**config.mk**
```make
export PLATFORM = asap7
export DESIGN_NAME = id_ex_pipeline_register
export DESIGN_NICKNAME = d
export VERILOG_FILES = /design/src/rtl/id_ex_pipeline_register.sv
export SDC_FILE = /design/constraint.sdc
export NUM_CORES = 1
export LEC_CHECK = 0
export ABC_AREA = 1
export BUFFER_PORTS_ARGS = -buffer_cell BUFx2_ASAP7_75t_R
export CAP_MARGIN = 0
export CORE_ASPECT_RATIO = 0.5
export CORE_MARGIN = 0.5
export CORE_UTILIZATION = 55
export CORNER = BC
export DETAILED_ROUTE_END_ITERATION = 12
export PLACE_DENSITY = 0.85
export REMOVE_ABC_BUFFERS = 1
export SETUP_SLACK_MARGIN = 50.0
export SKIP_CTS_REPAIR_TIMING = 1
export SLEW_MARGIN = 20
export SYNTH_ARGS = -nofsm -noshare
export SYNTH_HDL_FRONTEND = slang
export SYNTH_SLANG_ARGS = --single-unit
```
**constraint.sdc**
```tcl
# times in ps, capacitances in fF
create_clock -name clk_i -period 970 [get_ports clk_i]
set_input_delay 97 -clock clk_i [delete_from_list [all_inputs] [get_ports clk_i]]
set_output_delay 97 -clock clk_i [all_outputs]
set_load 2 [all_outputs]
```
**src/rtl/id_ex_pipeline_register.sv**
```systemverilog
// ID/EX boundary register with writeback bypass, load-use bubble insertion, EX hold and flush.
// Optional ID_EX_PERF_COUNT_EN adds bubble_count_o / hold_count_o event counters.
module id_ex_pipeline_register #(
    parameter int CTRL_W = 16
) (
    input  logic              clk_i,
    input  logic              rst_i,
    input  logic              flush_i,
    input  logic              ex_hold_i,
    input  logic              id_valid_i,
    input  logic [31:0]       id_pc_i,
    input  logic [31:0]       id_imm_i,
    input  logic [4:0]        id_rs1_addr_i,
    input  logic [4:0]        id_rs2_addr_i,
    input  logic [4:0]        id_rd_addr_i,
    input  logic [CTRL_W-1:0] id_ctrl_i,
    input  logic              id_mem_read_i,
    input  logic              id_reg_write_i,
    input  logic [31:0]       rf_op1_i,
    input  logic [31:0]       rf_op2_i,
    input  logic              wb_wr_en_i,
    input  logic [4:0]        wb_wr_addr_i,
    input  logic [31:0]       wb_wr_data_i,
    output logic              ex_valid_o,
    output logic [31:0]       ex_pc_o,
    output logic [31:0]       ex_imm_o,
    output logic [31:0]       ex_op1_o,
    output logic [31:0]       ex_op2_o,
    output logic [4:0]        ex_rs1_addr_o,
    output logic [4:0]        ex_rs2_addr_o,
    output logic [4:0]        ex_rd_addr_o,
    output logic [CTRL_W-1:0] ex_ctrl_o,
    output logic              ex_mem_read_o,
    output logic              ex_reg_write_o,
`ifdef ID_EX_PERF_COUNT_EN
    output logic [31:0]       bubble_count_o,
    output logic [31:0]       hold_count_o,
`endif
    output logic              load_use_stall_o
);

    typedef struct packed {
        logic              valid;
        logic [31:0]       pc;
        logic [31:0]       imm;
        logic [31:0]       op1;
        logic [31:0]       op2;
        logic [4:0]        rs1_addr;
        logic [4:0]        rs2_addr;
        logic [4:0]        rd_addr;
        logic [CTRL_W-1:0] ctrl;
        logic              mem_read;
        logic              reg_write;
    } ex_stage_t;

    ex_stage_t ex_q, ex_d;
    logic [31:0] op1_byp, op2_byp;
    logic        stall;

    // The register file only shows a write on the following cycle, so forward it here.
    always_comb begin
        op1_byp = rf_op1_i;
        op2_byp = rf_op2_i;
        if (id_rs1_addr_i == 5'd0)
            op1_byp = 32'd0;
        else if (wb_wr_en_i && (wb_wr_addr_i == id_rs1_addr_i))
            op1_byp = wb_wr_data_i;
        if (id_rs2_addr_i == 5'd0)
            op2_byp = 32'd0;
        else if (wb_wr_en_i && (wb_wr_addr_i == id_rs2_addr_i))
            op2_byp = wb_wr_data_i;
    end

    assign stall = ex_q.valid && ex_q.mem_read && (ex_q.rd_addr != 5'd0) && id_valid_i &&
                   ((id_rs1_addr_i == ex_q.rd_addr) || (id_rs2_addr_i == ex_q.rd_addr));

    always_comb begin
        ex_d = ex_q;
        if (flush_i) begin
            ex_d = '0;
        end else if (ex_hold_i) begin
            ex_d = ex_q;
        end else if (stall) begin
            ex_d = '0;
        end else begin
            ex_d.valid     = id_valid_i;
            ex_d.pc        = id_pc_i;
            ex_d.imm       = id_imm_i;
            ex_d.op1       = op1_byp;
            ex_d.op2       = op2_byp;
            ex_d.rs1_addr  = id_rs1_addr_i;
            ex_d.rs2_addr  = id_rs2_addr_i;
            ex_d.rd_addr   = id_rd_addr_i;
            ex_d.ctrl      = id_ctrl_i;
            ex_d.mem_read  = id_mem_read_i && id_valid_i;
            ex_d.reg_write = id_reg_write_i && id_valid_i;
        end
    end

    always_ff @(posedge clk_i or posedge rst_i) begin
        if (rst_i)
            ex_q <= '0;
        else
            ex_q <= ex_d;
    end

`ifdef ID_EX_PERF_COUNT_EN
    logic [31:0] bubble_count_q, bubble_count_d;
    logic [31:0] hold_count_q, hold_count_d;

    always_comb begin
        bubble_count_d = bubble_count_q;
        hold_count_d   = hold_count_q;
        if (flush_i || (!ex_hold_i && stall))
            bubble_count_d = bubble_count_q + 32'd1;
        if (!flush_i && ex_hold_i)
            hold_count_d = hold_count_q + 32'd1;
    end

    always_ff @(posedge clk_i or posedge rst_i) begin
        if (rst_i) begin
            bubble_count_q <= 32'd0;
            hold_count_q   <= 32'd0;
        end else begin
            bubble_count_q <= bubble_count_d;
            hold_count_q   <= hold_count_d;
        end
    end

    assign bubble_count_o = bubble_count_q;
    assign hold_count_o   = hold_count_q;
`endif

    assign ex_valid_o       = ex_q.valid;
    assign ex_pc_o          = ex_q.pc;
    assign ex_imm_o         = ex_q.imm;
    assign ex_op1_o         = ex_q.op1;
    assign ex_op2_o         = ex_q.op2;
    assign ex_rs1_addr_o    = ex_q.rs1_addr;
    assign ex_rs2_addr_o    = ex_q.rs2_addr;
    assign ex_rd_addr_o     = ex_q.rd_addr;
    assign ex_ctrl_o        = ex_q.ctrl;
    assign ex_mem_read_o    = ex_q.mem_read;
    assign ex_reg_write_o   = ex_q.reg_write;
    assign load_use_stall_o = stall;

endmodule

```
==> results.json, run 1 <==
{
  "fillers": 1346,
  "min_to": "ex_valid_o$_DFFE_PP0P_",
  "grt_pass1_vias": 11693,
  "hp-start": "ex_valid_o$_DFFE_PP0P_",
  "power_frac_seq_pct": 29.5,
  "finalCritPeriodShare_pct": 38.6,
  "syn_avg_cell_area_sq_um": 0.128,
  "grt_pass1_wl_um": 5540,
  "p_per_area_nw_per_um2": 3520,
  "drv_cap": 0,
  "layout_common_cells": "BUFx2 (366), INVx1 (358), OAI21x1 (227)",
  "p_comb_share_pct": 25.8,
  "worstPathRequired_ps": 1010,
  "clockBufferDepth": 2,
  "initial_utilization_pct": 55.4,
  "cp_max_fo": 48,
  "synth_cells": 1169,
  "clkSlewWorstSetupHoldPaths_ps": 11,
  "fin_worst_skew_ps": 4.46,
  "finalWirelength_um": 3470,
  "setup_violations": 0,
  "slew_headroom_pct": 11.0,
  "r2r_cells": 7,
  "synth_xor_area_share_pct": 2.47,
  "num_rows": 43,
  "switching_share_pct": 35.7,
  "clock_power_share_pct": 44.6,
  "grt_overflow_total": 0,
  "min-delay-path-class": "reg -> reg",
  "whs_path_depth": 1,
  "portBuffers": 366,
  "layout_commonest_cell": "BUFx2",
  "nets": 1866,
  "synth_compound_area_share_pct": 23.0,
  "synth_comb_area_leader": "compound AO/OA/AOI/OAI gates",
  "yosys_warnings": 1,
  "status": "completed",
  "crit_type": "reg -> reg",
  "p_leak_nw": 83.3,
  "grt_start_max_net_pins": 104,
  "synth-simple-area-share_pct": 18.7,
  "cts_tree": "built",
  "dieArea_sq_um": 307,
  "syn-cell-area_sq_um": 149,
  "tns_ps": 0,
  "seq_area_sq_um": 61.4,
  "synthAdderAreaFrac_pct": 0,
  "switchingPower_w": 0.000237,
  "slew_viol_final": 0,
  "arrival_ps": 415,
  "internal_power_w": 0.000426,
  "finalPower_w": 0.000663,
  "ys_types": 21,
  "die_h_um": 12.7,
  "fin_crit_ps": 375,
  "startpoint_type": "register",
  "r2r_end": "ex_rs2_addr_o[2]$_DFFE_PP0P_",
  "cts-root-buf": "BUFx8",
  "dp_hpwl_um": 2500,
  "vdd_drop_max_mv": 1.85,
  "remaining_drc_errors": 0,
  "track_usage_pct": 14.1,
  "gp_congestion": 0.587,
  "setup_slack_ps": 595,
  "ys_ff_latch": 162,
  "r2r_slack_ps": 595,
  "dr.first_iter.drc_count": 179,
  "ys_seq_area_share_pct": 41.1,
  "dr.pass1.iters": 4,
  "dieWidth_um": 24.3,
  "multiInputGateArea_sq_um": 66.1,
  "hold_violations": 0,
  "wl_per_cell_um": 1.97,
  "cts_buffers": 17,
  "core_sq_um": 270,
  "rsz0062_at_grt": "false",
  "tightest_slew_ps": 285,
  "max_clock_freq_ghz": 2.67,
  "clk_latency_ps": 59,
  "vias": 11622,
  "cp-end-kind": "register",
  "dpl_worst_slack_ps": 570,
  "ios": 367,
  "final_core_util_pct": 70.0,
  "ant_nets": 0,
  "insertedDiodeCount": 0,
  "area_delta_synth_final_pct": 26.3,
  "drive_gt1_share_pct": 26.5,
  "cts.htree.levels": 4,
  "viasPerCell": 6.60,
  "r2r-start": "ex_rd_addr_o[3]$_DFFE_PP0P_",
  "cts_sinks": 162
}
[through the flow]
| step | std cells | hold WS [ps] | cell area, sq um |
|---|---|---|---|
| global placement | 1727 | 38.2 | 181 |
| floorplan | 1265 | 37.2 | 150 |
| global route | 1760 | 40.7 | 189 |
| finish | 1760 | 39.3 | 189 |
| CTS | 1760 | 39.0 | 189 |
| detailed placement | 1729 | 38.9 | 181 |
[power by group through the flow]
| stage | clock network (W) | registers [W] | logic [W] |
|---|---|---|---|
| 2_1_floorplan | 0 | 0.000200 | 0.000132 |
| 3_3_place_gp | 0 | 0.000199 | 0.000170 |
| 3_5_place_dp | 0 | 0.000199 | 0.000169 |
| 4_1_cts | 0.000298 | 0.000196 | 0.000170 |
| 5_1_grt | 0.000306 | 0.000196 | 0.000178 |
| 6_report | 0.000296 | 0.000196 | 0.000171 |
[sequential cells by signal, indices dropped and copies added, names as in the netlist]
signal / cells
ex_rs2_addr_o: 5
ex_valid_o: 1
ex_rs1_addr_o: 5
ex_op2_o: 32
ex_ctrl_o: 16
ex_mem_read_o: 1
ex_op1_o: 32
ex_reg_write_o: 1
ex_imm_o: 32
ex_rd_addr_o: 5
ex_pc_o: 32
[Yosys cell counts]
| master | number | share of area (%) |
|---|---|---|
| INVx1 | 361 | 11 |
| OAI21x1 | 227 | 18 |
| NAND2x1 | 172 | 10 |
| DFFASRHQNx1 | 162 | 41 |
| AOI21x1 | 65 | 5.1 |
| NOR3x1 | 64 | 6.9 |
| BUFx2 | 43 | 2.1 |
| XOR2x2 | 17 | 1.8 |
| BUFx3 | 15 | 0.88 |
| NOR2x1 | 15 | 0.88 |
| XNOR2x2 | 6 | 0.64 |
| BUFx12f | 5 | 0.88 |
| AND2x2 | 3 | 0.18 |
| NAND3x1 | 3 | 0.32 |
| AOI22x1 | 2 | 0.20 |
| BUFx6f | 2 | 0.20 |
| INVx2 | 2 | 0.078 |
| OR5x1 | 2 | 0.16 |
| AND4x1 | 1 | 0.068 |
| NAND2x2 | 1 | 0.098 |
| TIEHIx1 | 1 | 0.029 |
[worst max path at each step]
stage | start | to | slack (ps) | cells past startpoint
floorplan | ex_hold_i | ex_valid_o$_DFFE_PP0P_ | -317 | 4
global placement | id_rs2_addr_i[0] | ex_rd_addr_o[3]$_DFFE_PP0P_ | 575 | 8
detailed placement | id_rs2_addr_i[0] | ex_rs2_addr_o[2]$_DFFE_PP0P_ | 570 | 8
CTS | ex_rd_addr_o[3]$_DFFE_PP0P_ | ex_rs2_addr_o[2]$_DFFE_PP0P_ | 623 | 7
global route | ex_rd_addr_o[3]$_DFFE_PP0P_ | ex_rs2_addr_o[2]$_DFFE_PP0P_ | 589 | 7
finish | ex_rd_addr_o[3]$_DFFE_PP0P_ | ex_rs2_addr_o[2]$_DFFE_PP0P_ | 595 | 7
[logic make-up after synthesis]
group | after synthesis
buffers and inverters | 428
AO/OA/AOI/OAI | 294
flip-flops | 162
other | 1
AND/OR/NAND/NOR | 261
XOR/XNOR | 23
[critical path: stages (launching register included)]
cell and delay [ps]:
DFFASRHQNx1 54, XOR2x2 28, NAND3x1 12, NOR2x1 11, OAI21x1 26, NAND2x2 58, BUFx3 69, OAI21x1 24
[metal layers]
| metal | global-route usage [%] | vias to the layer above | wire length, um |
|---|---|---|---|
| M1 | - | 4283 | - |
| M2 | 29.5 | 6104 | 1070 |
| M3 | 30.5 | 907 | 1840 |
| M4 | 3.34 | 324 | 352 |
| M5 | 5.37 | 2 | 209 |
| M6 | 0 | 2 | 0 |
| M7 | 0 | - | 0 |
[final cells by class]
| type | instances | area share, % |
|---|---|---|
| well taps | 86 | 1.33 |
| tie cells | 162 | 3.76 |
| inverters | 363 | 8.47 |
| multi-input cells | 578 | 35.0 |
| flip-flops and latches | 162 | 32.6 |
| clock inverters | 12 | 0.843 |
| clock buffers | 19 | 3.00 |
| repair buffers | 378 | 15.0 |
Note: power is estimated with default switching activity, not from simulation.
==> inputs of run 2 (changes only) <==
CORE_UTILIZATION = 53   (was 55)
PLACE_DENSITY = 0.83   (was 0.85)
clock period = 370 ps   (was 970 ps; I/O delays follow)
==> run 2 against run 1 <==
The flow now finishes with violations (hold timing). Clock-buffer cell count rose by 2. Power rose to 2.7 times the previous value. Setup slack got worse by 500 ps. Hold slack got worse by 47 ps. Fmax rose by 35%. Sequential cell count did not move. Sequential power rose to 2.6 times the previous value. Combinational power rose to 2.9 times the previous value. Via count rose by 8.6%. Critical path type unchanged. Largest cell class unchanged.
==> results.json, run 2 (synthesis results as in run 1) <==
{
  "startpoint_type": "register",
  "grt_pass1_wl_um": 5450,
  "grt_start_max_net_pins": 111,
  "r2r-start": "ex_rd_addr_o[1]$_DFFE_PP0P_",
  "num_rows": 43,
  "crit_type": "reg -> reg",
  "tightest_slew_ps": 200,
  "fin_crit_ps": 278,
  "dieWidth_um": 24.7,
  "cp-end-kind": "register",
  "cts_tree": "built",
  "final_core_util_pct": 73.4,
  "setup_violations": 0,
  "cp_max_fo": 40,
  "clockBufferDepth": 2,
  "slew_headroom_pct": 37.6,
  "viasPerCell": 6.53,
  "finalCritPeriodShare_pct": 75.1,
  "layout_common_cells": "BUFx2 (533), INVx1 (358), OAI21x1 (227)",
  "clk_latency_ps": 59,
  "hold_violations": 5,
  "initial_utilization_pct": 54.4,
  "finalWirelength_um": 3880,
  "worstPathRequired_ps": 412,
  "portBuffers": 366,
  "cts.htree.levels": 4,
  "clkSlewWorstSetupHoldPaths_ps": 11,
  "arrival_ps": 319,
  "wl_per_cell_um": 2.01,
  "cts_sinks": 162,
  "vdd_drop_max_mv": 4.89,
  "area_delta_synth_final_pct": 35.0,
  "layout_commonest_cell": "BUFx2",
  "hold_slack_ps": -7.54,
  "remaining_drc_errors": 0,
  "dp_hpwl_um": 2560,
  "max_clock_freq_ghz": 3.60,
  "track_usage_pct": 13.5,
  "dr.first_iter.drc_count": 140,
  "dieArea_sq_um": 318,
  "vias": 12616,
  "dpl_worst_slack_ps": 114,
  "drive_gt1_share_pct": 33.4,
  "ant_nets": 0,
  "cts-root-buf": "BUFx8",
  "grt_pass1_vias": 11484,
  "fin_worst_skew_ps": 4.92,
  "tns_ps": 0,
  "rsz0062_at_grt": "false",
  "grt_overflow_total": 0,
  "p_leak_nw": 91.2,
  "violations": "hold timing",
  "gp_congestion": 0.589,
  "status": "complete, but fails checks",
  "startpoint": "ex_rd_addr_o[1]$_DFFE_PP0P_",
  "core_sq_um": 275,
  "cts_buffers": 17,
  "nets": 2038,
  "insertedDiodeCount": 0,
  "die_h_um": 12.9,
  "dr.pass1.iters": 4,
  "drv_cap": 0,
  "slew_viol_final": 0,
  "min-delay-path-class": "in -> async",
  "setup_slack_ps": 92.3,
  "p_per_area_nw_per_um2": 8900,
  "ios": 367
}
-- run 2: where the power goes --
group          switching, W  leakage [nW]  total [W]  internal (W)
Clock              0.000317          6.70   0.000788      0.000471
Sequential        0.0000158          17.4   0.000514      0.000498
Combinational      0.000304          67.1   0.000492      0.000188
-- run 2: cell type report --
class / count / area (sq um)
fill: 1186 / 73.1
inverter: 363 / 16.0
tie: 162 / 7.09
multi-input combinational: 578 / 66.0
clock buffer: 21 / 5.86
tap: 86 / 2.51
clock inverter: 11 / 1.52
sequential: 162 / 61.4
timing repair buffer: 550 / 41.1
-- run 2: critical path, cell delays in order (launching register included) --
cell,delay (ps)
DFFASRHQNx1,55
XOR2x2,29
NAND3x1,15
NOR2x1,11
OAI21x1,24
NAND2x2,36
BUFx6f,39
OAI21x1,19
-- run 2: routing by layer --
layer	global-route usage [%]	routed length, um
M2	27.6	1140
M3	29.8	2130
M4	3.63	389
M5	4.47	218
M6	0	0
M7	0	0
-- run 2: path summary, 6_finish.rpt --
path / end / slack, ps / cells after the start
setup reg to reg: ex_pc_o[10]$_DFFE_PP0P_ / 92 / 7
hold reg to reg: ex_valid_o$_DFFE_PP0P_ / 40 / 1
setup / recovery: ex_pc_o[10]$_DFFE_PP0P_ / 92 / 7
hold / removal: ex_pc_o[12]$_DFFE_PP0P_ / -8 / 2
min in group clk_i: ex_pc_o[28]$_DFFE_PP0P_ / 2 / 4
max in group asynchronous: ex_imm_o[4]$_DFFE_PP0P_ / 246 / 3
-- run 2: per-stage QoR --
stage	power, W	instances	instance area [sq um]	hold WS [ps]
floorplan	0.000870	1265	150	37.2
global placement	0.000963	1735	182	38.7
detailed placement	0.000967	1735	182	39.3
CTS	0.00175	1767	189	-17.8
global route	0.00184	1933	201	-3.32
finish	0.00179	1933	201	-7.54
==> inputs of run 3 (changes only) <==
clock period = 281 ps   (was 370 ps; I/O delays follow)
==> run 3 against run 2 <==
The run still ends with hold timing unresolved. Wire length grew 5.1%. Clock skew shrank 0.48 ps. Via count grew 4.8%. Power grew 36%. Critical endpoint is now ex_op2_o[2]$_DFFE_PP0P_. Largest cell class unchanged.
==> results.json, run 3 (synthesis results as in run 1) <==
{
  "status": "complete, but fails checks",
  "violations": "hold timing",
  "cp_max_fo": 32,
  "r2r_end": "ex_op2_o[2]$_DFFE_PP0P_",
  "cp_slowest_stage_delay_ps": 55,
  "clkSlewWorstSetupHoldPaths_ps": 12,
  "cts-root-buf": "BUFx8",
  "cts_sinks": 162,
  "gp_congestion": 0.587,
  "cp-end-kind": "register",
  "initial_utilization_pct": 54.4,
  "dpl_worst_slack_ps": 58.0,
  "arrival_ps": 290,
  "worstPathRequired_ps": 325,
  "num_rows": 43,
  "startpoint_type": "register",
  "dr.first_iter.drc_count": 211,
  "dr.pass1.iters": 4,
  "grt_overflow_total": 0,
  "hold_slack_ps": -1.45,
  "layout_commonest_cell": "BUFx2",
  "grt_pass1_vias": 11502,
  "crit_type": "reg -> reg",
  "finalWirelength_um": 4080,
  "hold_violations": 2,
  "layout_common_cells": "BUFx2 (622), INVx1 (358), OAI21x1 (227)",
  "nets": 2140,
  "track_usage_pct": 13.4,
  "remaining_drc_errors": 0,
  "die_h_um": 12.9,
  "cts.htree.levels": 4,
  "clockBufferDepth": 2,
  "dp_hpwl_um": 2540,
  "worstPathCellList": "XOR2x2 > NAND3x1 > NOR2x1 > OAI21x1 > BUFx3 > BUFx3 > NAND2x1 > BUFx6f > OAI21x1",
  "r2r-start": "ex_rd_addr_o[1]$_DFFE_PP0P_",
  "tightest_slew_ps": 165,
  "max_clock_freq_ghz": 4.07,
  "r2r_slack_ps": 35,
  "setup_slack_ps": 35.3,
  "core_sq_um": 275,
  "p_leak_nw": 97.2,
  "insertedDiodeCount": 0,
  "finalCritPeriodShare_pct": 87.4,
  "viasPerCell": 6.50,
  "grt_start_max_net_pins": 65,
  "portBuffers": 366,
  "rsz0062_at_grt": "true",
  "vdd_drop_max_mv": 6.67,
  "wl_per_cell_um": 2.00,
  "timing.critical_path.buf_inv": 3,
  "drv_cap": 0,
  "r2r_cells": 9,
  "ios": 367,
  "min-delay-path-class": "in -> async",
  "fin_crit_ps": 246,
  "fin_worst_skew_ps": 4.44,
  "placed_cell_area_sq_um": 182,
  "drive_gt1_share_pct": 36.8,
  "area_delta_synth_final_pct": 40.6,
  "clk_latency_ps": 59,
  "final_area_sq_um": 210,
  "vias": 13216,
  "p_per_area_nw_per_um2": 11600,
  "cts_tree": "built",
  "critPathTopFamily": "flip-flops",
  "slew_viol_final": 0,
  "dieWidth_um": 24.7,
  "cts_buffers": 17,
  "ant_nets": 0,
  "slowest_stage": "DFFASRHQNx1",
  "fillers": 1116,
  "grt_pass1_wl_um": 5460,
  "dieArea_sq_um": 318,
  "slew_headroom_pct": 48.5,
  "setup_violations": 0
}
==> run 3: cell count changes in the layout (fill, tap and decap cells not counted), sizes merged <==
cell     delta
CKINVDC     +2
BUF       +102
INV         -3
==> run 3: layout make-up <==
cell class / count / area, sq um / share of cell area, %
tie: 162 / 7.09 / 3.37
sequential: 162 / 61.4 / 29.2
timing repair buffer: 652 / 49.0 / 23.3
clock buffer: 21 / 6.12 / 2.92
multi-input combinational: 578 / 66.0 / 31.4
inverter: 363 / 16.0 / 7.61
clock inverter: 10 / 1.88 / 0.896
tap: 86 / 2.51 / 1.19
==> run 3: how the worst max path moves through the flow <==
stage	startpoint	end	slack (ps)	cells after the start
finish	ex_rd_addr_o[1]$_DFFE_PP0P_	ex_op2_o[2]$_DFFE_PP0P_	35	9
detailed placement	ex_rd_addr_o[4]$_DFFE_PP0P_	ex_imm_o[20]$_DFFE_PP0P_	58	8
CTS	ex_rd_addr_o[4]$_DFFE_PP0P_	load_use_stall_o	32	7
floorplan	ex_hold_i	ex_valid_o$_DFFE_PP0P_	-937	4
global route	ex_rd_addr_o[4]$_DFFE_PP0P_	load_use_stall_o	33	7
global placement	ex_rd_addr_o[4]$_DFFE_PP0P_	ex_imm_o[6]$_DFFE_PP0P_	65	7
==> run 3: through the flow <==
stage,power [W],std cells,hold slack (ps),util (%),TNS (ps)
6_report,0.00243,2034,-1.45,76.5,0
2_1_floorplan,0.00115,1265,28.8,-,-95555
3_3_place_gp,0.00127,1742,38.6,66.5,0
4_1_cts,0.00234,1773,-23.0,69.4,0
5_1_grt,0.00249,2034,-1.20,76.5,0
3_5_place_dp,0.00128,1742,39.4,66.5,0
==> run 3: power breakdown <==
part | switching [W] | internal [W]
Combinational | 0.000410 | 0.000275
Sequential | 0.0000208 | 0.000656
Clock | 0.000421 | 0.000650
Total | 0.000852 | 0.00158
==> run 3: routing by layer <==
layer  up-vias  track usage (%)  routed length, um  part of all wire [%]
M1        4831                -                  -                     -
M2        6838             27.6               1150                    28
M3        1175             29.3               2240                    55
M4         368             3.86                439                    11
M5           2             4.60                251                   6.2
M6           2                0                  0                     0
M7           -                0                  3                 0.074
==> run 3: tightest hold or removal path: cells and delay by family <==
kind	cells	cell delay [ps]
buf+inv	3	54
